File: src/rtl/seq_detect_counter_pkg.sv
// Shared types and constants for the serial 1011 detector and its counters.
package seq_detect_counter_pkg;

    typedef enum logic [1:0] {
        S0 = 2'b00,  // nothing matched
        S1 = 2'b01,  // "1"
        S2 = 2'b10,  // "10"
        S3 = 2'b11   // "101"
    } state_t;

    localparam logic [3:0]  PATTERN            = 4'b1011;
    localparam int unsigned DEFAULT_CNT_WIDTH  = 8;
    localparam int unsigned DEFAULT_HIST_WIDTH = 8;

endpackage

File: src/rtl/seq_detect_counter_if.sv
// Sample/control inputs and observation outputs of the detector, bundled as one port.
interface seq_detect_counter_if
    import seq_detect_counter_pkg::*;
#(
    parameter int unsigned CNT_WIDTH  = DEFAULT_CNT_WIDTH,
    parameter int unsigned HIST_WIDTH = DEFAULT_HIST_WIDTH
) ();

    logic                  enable;
    logic                  clr_counts;
    logic                  ip0;
    logic [HIST_WIDTH-1:0] history;
    logic [CNT_WIDTH-1:0]  rise_count;
    logic                  match;
    logic [CNT_WIDTH-1:0]  match_count;
    logic                  overflow;

    modport master (
        output enable, clr_counts, ip0,
        input  history, rise_count, match, match_count, overflow
    );

    modport slave (
        input  enable, clr_counts, ip0,
        output history, rise_count, match, match_count, overflow
    );

endinterface

File: src/rtl/seq_detect_counter_sat_counter.sv
// Saturating up-counter; sat_hit flags an increment attempted while already all-ones.
module sat_counter #(
    parameter int unsigned CNT_WIDTH = 8
) (
    input  logic                 clk,
    input  logic                 rst_n,
    input  logic                 inc,
    input  logic                 clr,
    output logic [CNT_WIDTH-1:0] count,
    output logic                 sat_hit
);

    assign sat_hit = inc && (count == '1);

    always_ff @(posedge clk or negedge rst_n) begin
        if (!rst_n) begin
            count <= '0;
        end else if (clr) begin
            count <= '0;
        end else if (inc && (count != '1)) begin
            count <= count + 1'b1;
        end
    end

endmodule

File: src/rtl/seq_detect_counter.sv
// Samples ip0 when enabled: keeps a shift history, counts rising edges and
// detects 1011 (overlapping) with a registered Mealy match pulse.
module seq_detect_counter
    import seq_detect_counter_pkg::*;
#(
    parameter int unsigned CNT_WIDTH  = DEFAULT_CNT_WIDTH,
    parameter int unsigned HIST_WIDTH = DEFAULT_HIST_WIDTH
) (
    input  logic                 clk,
    input  logic                 clear0,
    seq_detect_counter_if.slave  bus
);

    state_t                state_q, state_d;
    logic                  match_d, match_q;
    logic [HIST_WIDTH-1:0] hist_q;
    logic                  prev_q;
    logic                  ovf_q;
    logic                  rise_inc;
    logic                  rise_hit, match_hit;
    logic [CNT_WIDTH-1:0]  rise_cnt, match_cnt;

    assign rise_inc = bus.enable && bus.ip0 && !prev_q;

    always_comb begin
        state_d = state_q;
        match_d = 1'b0;
        if (bus.enable) begin
            case (state_q)
                S0: state_d = (bus.ip0 == PATTERN[3]) ? S1 : S0;
                S1: state_d = (bus.ip0 == PATTERN[2]) ? S2 : S1;
                S2: state_d = (bus.ip0 == PATTERN[1]) ? S3 : S0;
                S3: begin
                    // Trailing 1 of a match doubles as the leading 1 of the next.
                    if (bus.ip0 == PATTERN[0]) begin
                        match_d = 1'b1;
                        state_d = S1;
                    end else begin
                        state_d = S2;
                    end
                end
                default: state_d = S0;
            endcase
        end
    end

    always_ff @(posedge clk or negedge clear0) begin
        if (!clear0) begin
            state_q <= S0;
            match_q <= 1'b0;
            hist_q  <= '0;
            prev_q  <= 1'b0;
            ovf_q   <= 1'b0;
        end else begin
            state_q <= state_d;
            match_q <= match_d;
            if (bus.enable) begin
                hist_q <= {hist_q[HIST_WIDTH-2:0], bus.ip0};
                prev_q <= bus.ip0;
            end
            if (bus.clr_counts) begin
                ovf_q <= 1'b0;
            end else if (rise_hit || match_hit) begin
                ovf_q <= 1'b1;
            end
        end
    end

    sat_counter #(.CNT_WIDTH(CNT_WIDTH)) u_rise_cnt (
        .clk     (clk),
        .rst_n   (clear0),
        .inc     (rise_inc),
        .clr     (bus.clr_counts),
        .count   (rise_cnt),
        .sat_hit (rise_hit)
    );

    sat_counter #(.CNT_WIDTH(CNT_WIDTH)) u_match_cnt (
        .clk     (clk),
        .rst_n   (clear0),
        .inc     (match_d),
        .clr     (bus.clr_counts),
        .count   (match_cnt),
        .sat_hit (match_hit)
    );

    assign bus.history     = hist_q;
    assign bus.rise_count  = rise_cnt;
    assign bus.match       = match_q;
    assign bus.match_count = match_cnt;
    assign bus.overflow    = ovf_q;

endmodule

File: src/flat_wrapper.sv
// flat-port wrapper written by rule: the top's interface ports become plain ports
module seq_detect_counter_flat import seq_detect_counter_pkg::*;
#(
    parameter int unsigned CNT_WIDTH  = DEFAULT_CNT_WIDTH,
    parameter int unsigned HIST_WIDTH = DEFAULT_HIST_WIDTH
)
  (clk, clear0, bus_enable, bus_clr_counts, bus_ip0, bus_history, bus_rise_count, bus_match, bus_match_count, bus_overflow);
  seq_detect_counter_if #(.CNT_WIDTH(CNT_WIDTH), .HIST_WIDTH(HIST_WIDTH)) bus_i ();
  input  logic clk;
  input  logic clear0;
  input wire logic [$bits(bus_i.enable)-1:0] bus_enable;
  input wire logic [$bits(bus_i.clr_counts)-1:0] bus_clr_counts;
  input wire logic [$bits(bus_i.ip0)-1:0] bus_ip0;
  output wire logic [$bits(bus_i.history)-1:0] bus_history;
  output wire logic [$bits(bus_i.rise_count)-1:0] bus_rise_count;
  output wire logic [$bits(bus_i.match)-1:0] bus_match;
  output wire logic [$bits(bus_i.match_count)-1:0] bus_match_count;
  output wire logic [$bits(bus_i.overflow)-1:0] bus_overflow;
  assign bus_i.enable = bus_enable;
  assign bus_i.clr_counts = bus_clr_counts;
  assign bus_i.ip0 = bus_ip0;
  assign bus_history = bus_i.history;
  assign bus_rise_count = bus_i.rise_count;
  assign bus_match = bus_i.match;
  assign bus_match_count = bus_i.match_count;
  assign bus_overflow = bus_i.overflow;
  seq_detect_counter #(.CNT_WIDTH(CNT_WIDTH), .HIST_WIDTH(HIST_WIDTH)) u_core (.clk(clk), .clear0(clear0), .bus(bus_i));
endmodule
File: config.mk
export PLATFORM = ihp-sg13g2
export DESIGN_NAME = seq_detect_counter_flat
export DESIGN_NICKNAME = d
export VERILOG_FILES = /design/src/rtl/seq_detect_counter_pkg.sv /design/src/rtl/seq_detect_counter_if.sv /design/src/rtl/seq_detect_counter_sat_counter.sv /design/src/rtl/seq_detect_counter.sv /design/src/flat_wrapper.sv
export SDC_FILE = /design/constraint.sdc
export NUM_CORES = 1
export LEC_CHECK = 0
export BUFFER_PORTS_ARGS = -buffer_cell sg13g2_buf_2
export CORE_ASPECT_RATIO = 0.75
export CORE_MARGIN = 25
export CORE_UTILIZATION = 42
export DETAILED_ROUTE_END_ITERATION = 10
export PLACE_DENSITY = 0.66
export SYNTH_ARGS = -nofsm -noshare
export SYNTH_HDL_FRONTEND = slang
export SYNTH_SLANG_ARGS = --single-unit
File: constraint.sdc
create_clock -name clk -period 1.13 [get_ports clk]
set_input_delay 0.0565 -clock clk [delete_from_list [all_inputs] [get_ports clk]]
set_output_delay 0.0565 -clock clk [all_outputs]
set_load 0.03 [all_outputs]
=== Yosys cells after proc, flatten, opt, wreduce, memory -nomap -nowiden ===
Index checks and enable logic that the tools add are counted.
W data, S select, Z words.

* Register bits after elaboration: 29
* Bits of input ports: 5
* Word-level logic and storage cells: 42
* Output and inout bits: 26

* Multiplexer cells: 13
* Reduce and logical (&&, ||, !) cells: 13
* Add/subtract/negate cells: 2
* Eq/ne operators: 7

{| class="wikitable"
|+ Operators with widths
! kind !! count
|-
| $mux W8 || 4
|-
| $add A8 B1 Y8 const B || 2
|-
| $eq A8 B8 Y1 const B || 2
|-
| $ne A8 B8 Y1 const B || 2
|-
| $logic_and A1 B1 Y1 || 6
|-
| $mux W1 || 6
|-
| $pmux W2 S3 || 1
|-
| $reduce_bool A2 Y1 || 3
|-
| $eq A2 B2 Y1 const B || 2
|-
| $mux W2 || 2
|-
| $eq A2 B1 Y1 const B || 1
|-
| $logic_not A2 Y1 || 1
|-
| $reduce_or A2 Y1 || 1
|-
| $logic_not A1 Y1 || 1
|-
| $logic_or A1 B1 Y1 || 1
|}

=== Longest topological paths before layout ===
Gate-level depths: netlist of the first run.

* Word-level depth: 7
* Gate-level depth with buffers: 5
* Mapped depth without buffers: 5

=== Cells and area by module ===
Synthesis of the first run repeated with hierarchy kept, for this count alone.

* Cell total of the unflattened synthesis: 121
* Area, all modules: 2344.2 µm²

{| class="wikitable"
|+ By module, submodules not included
! module !! times used !! sequential area each (µm²) !! area each (µm²) !! cells each
|-
| sat_counter || 2 || 391.9 || 765.7 || 45
|-
| seq_detect_counter || 1 || 538.9 || 812.9 || 31
|}

=== Least setup slack after synthesis of the first run ===
OpenSTA, ideal clock, no wires.

* Path type: register to register
* Start point: reg u_core.u_rise_cnt.count[1]
* End point: reg u_core.u_rise_cnt.count[6]
* Arrival: 0.902 ns
* Slack: 0.102 ns
* Data required time: 1.004 ns
* Period minus slack after synthesis: 1.028 ns
* Cell stages (with the launch flop): 5
* Path buffers: 0
* Library setup time: 0.126 ns
* Cells stage by stage: dfrbpq_1 > nand4_1 > nor3_2 > and4_1 > nor3_1

* Cells in the longest elaborated chain, start to end: 3
* Elaborated cells between the ends (all ways): 6
* Those cells by class: 1 x add/sub; 1 x eq/ne; 2 x mux; 2 x reduce/logical

{| class="wikitable"
|+ Ends and longest elaborated chain
! what !! RTL line !! RTL
|-
| from (decl) || seq_detect_counter_sat_counter.sv:9 || <nowiki>output logic [CNT_WIDTH-1:0] count,</nowiki>
|-
| from (signal assigned) || seq_detect_counter_sat_counter.sv:21 || <nowiki>count <= count + 1'b1;</nowiki>
|-
| $add A8 B1 Y8 or $ne A8 B8 Y1 (tied branches) || seq_detect_counter_sat_counter.sv:21, seq_detect_counter_sat_counter.sv:20 ||
|-
| $mux W8 or $logic_and A1 B1 Y1 (tied branches) || seq_detect_counter_sat_counter.sv:20 || <nowiki>end else if (inc && (count != '1)) begin</nowiki>
|-
| $mux W8 or $reduce_bool A2 Y1 (tied branches) || n/a ||
|}

Parallel ways exist; a longest one is shown, timed or not. The select of a mux whose other input is x is not followed.
A chain may end at the register's enable or synchronous reset.

=== Worst setup path after layout of the first run ===
* Start point: reg u_core.u_rise_cnt.count[0]
* End point: reg u_core.u_rise_cnt.count[6]

Same word-level chain as after synthesis.

==> results of run 1 <==
==> report_power, final <==
part           internal (mW)  switching (mW)  total (mW)
Combinational         0.0848           0.125       0.210
Sequential              1.38          0.0349        1.42
Clock                  0.166           0.194       0.361
==> registers in the layout, indices dropped and copies added (netlist names) <==
signal,count
u_core.bus.history,8
u_core.u_match_cnt.count,8
u_core.u_rise_cnt.count,8
u_core.bus.match,1
u_core.bus.overflow,1
u_core.state_q,1
==> metrics by stage <==
stage | setup slack, ns | instances | total power, mW | hold slack, ns | utilization [%]
after global placement | 0.1711 | 161 | 1.646 | 0.2364 | 50.78
after CTS | 0.09370 | 167 | 2.010 | 0.02456 | 52.31
final | 0.1004 | 167 | 1.989 | 0.03002 | 52.31
after global routing | 0.008580 | 167 | 2.066 | 0.01617 | 52.31
after floorplan | 0.1024 | 124 | 1.555 | 0.1378 | -
after detailed placement | 0.1149 | 161 | 1.654 | 0.2342 | 50.78
==> critical path, cell delays in order (launching register included) <==
cell      delay [ns]
dfrbpq_1        0.23
nand4_1         0.21
nor3_2          0.22
and4_1          0.21
nor3_1          0.04
==> area by class of cell <==
class | count | area [sq um]
clock inverters | 1 | 5.443
clock buffers | 5 | 72.58
fillers | 298 | 2437
flip-flops and latches | 27 | 1323
repair buffers | 42 | 359.3
inverters | 8 | 45.36
multi-input cells | 84 | 867.3
==> cell usage after synthesis, drive strengths merged <==
cell type	n	share of area, %
and4	2	1.3
dfrbpq	27	58
xor2	1	0.64
nor2b	2	0.80
nand2b	3	1.2
and2	4	1.6
inv	8	2.0
nor3	14	6.2
buf	5	1.6
nand3	5	2.0
a21oi	10	4.0
o21ai	8	3.2
and3	2	1.1
nand2	5	1.6
nor2	12	4.0
nand3b	1	0.56
mux2	7	5.7
nand4	5	2.4
or4	3	1.9
==> cells by family after synthesis <==
family	synth area share, %
AO/OA/AOI/OAI	7.188
XOR/XNOR	0.6390
buffers and inverters	3.594
flip-flops	58.23
multiplexers	5.671
AND/OR/NAND/NOR	24.68
==> how the worst min path moves through the flow <==
stage,start,to,slack (ns),depth (start not counted)
2_1_floorplan,bus_ip0,u_core.state_q[1],0.14,1
3_3_place_gp,bus_ip0,u_core.state_q[1],0.24,2
3_5_place_dp,bus_ip0,u_core.state_q[1],0.23,2
4_1_cts,bus_ip0,u_core.state_q[1],0.02,2
5_1_grt,bus_ip0,u_core.state_q[1],0.02,2
6_report,bus_ip0,u_core.state_q[1],0.03,2
==> layer usage <==
layer   GRT usage [%]  up-vias
Metal1              -      544
Metal2          9.947      453
Metal3          6.515       12
Metal4              0        0
Metal5              0        -
==> results.cfg, run 1 <==
[logic_synthesis]
synth_area_sq_um = 2272
yosys_warnings = 1
synth_area_per_cell_sq_um = 18.32
syn_nets = 129
synth-seq-cells = 27
ys_types = 23
syn_inst = 124
synth_seq_area_share_pct = 58.23

[sta]
worst_pin_slew_ns = 0.2042
setup_tns_ns = 0
finalSetupViolCount = 0
max_slew_margin_pct = 91.86
clock_skew_ns = 0.001504
hold_violations = 0
fmax_mhz = 971.2
drv_slew = 0
period_needed_ns = 1.030
drv_fanout = 0
period_share_pct = 91.12
rsz0062_at_grt = false

[clocking]
tritoncts = done
cts_buffers = 5
ctsRootBufferMaster = buf_4
clk_latency_ns = 0.19
cts-htree-levels = 2
clock_path_buffers = 2
cts_resized = 0
postCtsSetupBuffers = 0
postCtsHoldBufs = 0
path_clk_slew_ns = 0.05
cts.sinks = 27

[drt]
wl_microns = 4230
wl_metal2_microns = 2275
avgViaCountPerCell = 6.042
top_layer_used = Metal4
dr_wl_metal4_microns = 55
antenna_left = 0
drt_first_pass_iters = 4
wl_per_cell_microns = 25.33
vias = 1009
wl_metal3_microns = 1898
drt_iter0_drc = 77
drc = 0

[critical_path]
crit_arrival_ns = 1.11
rr_endpoint = u_core.u_rise_cnt.count[6]
critical_path.startpoint = u_core.u_rise_cnt.count[0]
crit_end = u_core.u_rise_cnt.count[6]
end_kind = register
reg2reg_depth = 4
worstSetupStartpointType = register
critPathMaxFanout = 6
worstReg2RegStart = u_core.u_rise_cnt.count[0]
required_ns = 1.21
critical_path_class = reg -> reg
reg2reg_slack_ns = 0.10

[power_and_ir_drop]
power.density_nw_per_um2 = 744.2
p_leak_nw = 164.1
ir_worst_vdd_uv = 3374

[run]
drv_cap = 0

[layout]
fin_nets = 173
syn_to_final_growth_pct = 17.65
drive_above_1_share_pct = 23.95
final_cell_mix = buf_2, dfrbpq_1, nor3_1, buf_1, nor2_1
fin_area_sq_um = 2673
final_common_cell = buf_2
diodes = 0

[global_route]
track_usage_pct = 4.012
grt_pass1_wl_microns = 6624
antenna_found_initial = 0
grt_max_degree = 9
grt_pass1_vias = 1035
grt_overflow = 0

[outcome]
status = finished clean

[die]
dieWidth_microns = 134.9
taps = 0
pin_count = 31
core.rowCount = 16
dieArea_sq_um = 15340
start_util_pct = 44.46
die_h_microns = 113.7
coreArea_sq_um = 5109

[placed_design]
placed_cell_area_sq_um = 2595
io_buffer_count = 30
place.gp.congestion = 0.5057
hpwlAfterDp_microns = 3374

[min_path]
hold_class = in -> reg
Power figures use the tool's default switching activity.
==> run 2: changes to the inputs <==
--- a/config.mk
+++ b/config.mk
@@ -9,6 +9,7 @@
 export CORE_ASPECT_RATIO = 0.75
 export CORE_MARGIN = 25
 export CORE_UTILIZATION = 42
+export CTS_BUF_LIST = sg13g2_buf_8
 export DETAILED_ROUTE_END_ITERATION = 10
 export PLACE_DENSITY = 0.66
 export SYNTH_ARGS = -nofsm -noshare
==> results.cfg, run 2 (synthesis results as in run 1) <==
[outcome]
status = finished clean

[clocking]
tritoncts = done
cts_buffers = 5
cts_resized = 0
cts-htree-levels = 2
postCtsSetupBuffers = 0
cts.sinks = 27
path_clk_slew_ns = 0.03
clk_latency_ns = 0.14
clock_path_buffers = 2
ctsRootBufferMaster = buf_8
postCtsHoldBufs = 0

[critical_path]
slowest_stage = dfrbpq_1
critPathMaxFanout = 6
required_ns = 1.15
end_kind = register
worstPathCellList = nand4_1 -> nor3_2 -> and4_1 -> nor3_1
critical_path_class = reg -> reg
worstReg2RegStart = u_core.u_rise_cnt.count[0]
worstSetupStartpointType = register
crit_arrival_ns = 1.05
crit_end = u_core.u_rise_cnt.count[6]
rr_endpoint = u_core.u_rise_cnt.count[6]
critical_path.startpoint = u_core.u_rise_cnt.count[0]
reg2reg_depth = 4
max_stage_delay_ns = 0.22
reg2reg_slack_ns = 0.11

[sta]
period_share_pct = 90.50
finalSetupViolCount = 0
period_needed_ns = 1.023
setup_tns_ns = 0
rsz0062_at_grt = false
hold_violations = 0
clock_skew_ns = 0.0008615
fmax_mhz = 977.8
worst_pin_slew_ns = 0.2135
drv_slew = 0
drv_fanout = 0
max_slew_margin_pct = 91.49

[run]
drv_cap = 0

[die]
dieWidth_microns = 134.9
start_util_pct = 44.46
taps = 0
coreArea_sq_um = 5109
dieArea_sq_um = 15340
core.rowCount = 16
pin_count = 31
die_h_microns = 113.7

[drt]
antenna_left = 0
avgViaCountPerCell = 6.018
wl_per_cell_microns = 25.24
drt_first_pass_iters = 4
drt_iter0_drc = 69
drc = 0
vias = 1005
wl_microns = 4215

[layout]
final_common_cell = buf_2
syn_to_final_growth_pct = 19.65
final_cell_mix = buf_2, dfrbpq_1, nor3_1, buf_1, nor2_1
diodes = 0
fin_nets = 173
drive_above_1_share_pct = 23.95
fillers = 293
fin_util_pct = 53.20

[placed_design]
place.gp.congestion = 0.5057
io_buffer_count = 30
hpwlAfterDp_microns = 3374

[power_and_ir_drop]
ir_worst_vdd_uv = 5606
power.density_nw_per_um2 = 802.8
p_leak_nw = 162.7

[global_route]
grt_max_degree = 9
grt_pass1_wl_microns = 6595
antenna_found_initial = 0
track_usage_pct = 3.945
grt_overflow = 0
grt_pass1_vias = 1033

[min_path]
hold_class = in -> reg
[run 2: worst min-delay path by stage]
stage,startpoint,endpoint,cells after the start
finish,bus_ip0,u_core.state_q[1],2
global route,bus_ip0,u_core.state_q[1],2
CTS,bus_ip0,u_core.state_q[1],2
detailed placement,bus_ip0,u_core.state_q[1],2
global placement,bus_ip0,u_core.state_q[1],2
floorplan,bus_ip0,u_core.state_q[1],1
[run 2: power breakdown]
part / internal, mW / switching [mW]
Combinational: 0.0848 / 0.126
Clock: 0.329 / 0.218
Sequential: 1.39 / 0.0351
Total: 1.80 / 0.379
[run 2: routing by layer]
metal | track usage (%) | routed length, microns | vias to the layer above
Metal5 | 0 | 11 | -
Metal4 | 0 | 61 | 4
Metal2 | 9.639 | 2229 | 439
Metal1 | - | - | 544
Metal3 | 6.515 | 1912 | 18
[run 2: layout make-up]
type	instances	area [sq um]	share of cell area, %
timing repair buffer	42	359.3	13.22
clock inverter	1	5.443	0.2003
multi-input combinational	84	867.3	31.91
inverter	8	45.36	1.669
clock buffer	5	117.9	4.339
sequential	27	1323	48.66
[run 2: worst max-delay path: cells and delay by family, from the launching register on]
family           cells  cell delay [ns]
and+or+nand+nor      4             0.68
DFF                  1             0.22
[run 2: stage by stage]
step | setup WS [ns] | cell area (sq um) | hold slack (ns) | std cells | power [mW]
floorplan | 0.1024 | 2272 | 0.1378 | 124 | 1.555
global placement | 0.1711 | 2595 | 0.2364 | 161 | 1.646
detailed placement | 0.1149 | 2595 | 0.2342 | 161 | 1.654
CTS | 0.09721 | 2718 | 0.08129 | 167 | 2.204
global route | 0.01402 | 2718 | 0.08096 | 167 | 2.257
finish | 0.1073 | 2718 | 0.08715 | 167 | 2.182
==> run 3: changes to the inputs <==
--- a/config.mk
+++ b/config.mk
@@ -6,7 +6,6 @@
 export NUM_CORES = 1
 export LEC_CHECK = 0
 export BUFFER_PORTS_ARGS = -buffer_cell sg13g2_buf_2
-export CORE_ASPECT_RATIO = 0.75
 export CORE_MARGIN = 25
 export CORE_UTILIZATION = 42
 export CTS_BUF_LIST = sg13g2_buf_8
==> results.cfg, run 3 (synthesis results as in run 1) <==
[sta]
fmax_mhz = 980.8
rsz0062_at_grt = false
clock_skew_ns = 0.001521
whs_ns = 0.09266
period_share_pct = 90.23
setup_tns_ns = 0
max_slew_margin_pct = 90.22
period_needed_ns = 1.020
drv_fanout = 0
drv_slew = 0
finalSetupViolCount = 0
hold_violations = 0
worst_pin_slew_ns = 0.2451

[drt]
drt_first_pass_iters = 4
drc = 0
wl_microns = 4305
vias = 1000
avgViaCountPerCell = 6.098
antenna_left = 0
wl_per_cell_microns = 26.25
drt_iter0_drc = 104

[run]
drv_cap = 0

[clocking]
cts_buffers = 5
cts.sinks = 27
clk_latency_ns = 0.14
cts_resized = 0
clock_path_buffers = 2
postCtsSetupBuffers = 0
cts-htree-levels = 2
tritoncts = done
postCtsHoldBufs = 0
ctsRootBufferMaster = buf_8
path_clk_slew_ns = 0.03

[critical_path]
worstPathCellList = nand4_1 -> buf_1 -> inv_2 -> o21ai_1 -> nor2_1 -> a21oi_1
crit_family = simple AND/OR/NAND/NOR gates
critPathMaxFanout = 6
required_ns = 1.15
critical_path_class = reg -> reg
max_stage_delay_ns = 0.23
end_kind = register
worstSetupStartpointType = register
slowest_stage = dfrbpq_1
crit_buf_inv = 2
crit_arrival_ns = 1.04

[power_and_ir_drop]
total_power_mw = 2.191
p_leak_nw = 171.6
power.density_nw_per_um2 = 811.6
ir_worst_vdd_uv = 3916

[placed_design]
hpwlAfterDp_microns = 3323
place.gp.congestion = 0.4984
io_buffer_count = 30

[die]
coreArea_sq_um = 5240
dieWidth_microns = 123.5
dieArea_sq_um = 15260
core.rowCount = 19
die_h_microns = 123.5
start_util_pct = 43.35
pin_count = 31
taps = 0

[layout]
final_common_cell = buf_2
final_cell_mix = buf_2, dfrbpq_1, nor3_1, nor2_1, a21oi_1
diodes = 0
syn_to_final_growth_pct = 18.85
drive_above_1_share_pct = 25.61
fin_nets = 170

[global_route]
grt_pass1_vias = 1014
track_usage_pct = 3.963
antenna_found_initial = 0
grt_max_degree = 9
grt_pass1_wl_microns = 6724
grt_overflow = 0

[outcome]
status = finished clean

[min_path]
hold_class = in -> reg
## run 3: cell types whose count changed in the layout (fill, tap and decap cells not counted), sizes merged
cell,previous run,this run
buf,47,44
## run 3: final cells by class
type                            count  area [sq um]
Clock buffer                        5         117.9
Clock inverter                      1         5.443
Fill cell                         301          2540
Inverter                            8         45.36
Multi-Input combinational cell     84         867.3
Sequential cell                    27          1323
Timing Repair Buffer               39         341.1
## run 3: worst reg2reg max path: cells and delay by family, from the launching register on
kind,cells,stage delay (ns)
AOI/OAI and AO/OA,2,0.20
and+or+nand+nor,2,0.26
buffers and inverters,2,0.20
DFF,1,0.23
## run 3: per-stage QoR
stage	std cells	setup WS, ns	util [%]	area, sq um
6_report	164	0.1104	51.52	2700
5_1_grt	164	0.03577	51.52	2700
4_1_cts	164	0.1285	51.52	2700
3_5_place_dp	158	0.1382	49.17	2576
3_3_place_gp	158	0.1754	49.17	2576
2_1_floorplan	124	0.1024	-	2272
## run 3: metal layers
metal / GRT usage, % / share of wire [%] / wire length [microns] / up-vias
Metal1: - / - / - / 537
Metal2: 9.732 / 56 / 2391 / 452
Metal3: 6.474 / 43 / 1868 / 11
Metal4: 0 / 1.0 / 44 / 0
Metal5: 0 / 0 / 0 / -
## run 3: final timing paths
kind | startpoint | end | slack [ns] | cells past startpoint
max reg2reg | u_core.bus.history[0] | u_core.u_match_cnt.count[3] | 0.11 | 6
min in group asynchronous | clear0 | u_core.u_rise_cnt.count[6] | 0.15 | 1
max in group asynchronous | clear0 | u_core.u_match_cnt.count[7] | 0.67 | 2
min reg2reg | u_core.state_q[1] | u_core.state_q[1] | 0.29 | 2
max | u_core.bus.history[0] | u_core.u_match_cnt.count[3] | 0.11 | 6
min | bus_ip0 | u_core.state_q[1] | 0.09 | 2
## run 3: report_power, final
group	internal [mW]	total (mW)	switching, mW
Clock	0.330	0.558	0.228
Combinational	0.0841	0.212	0.127
Sequential	1.39	1.42	0.0336
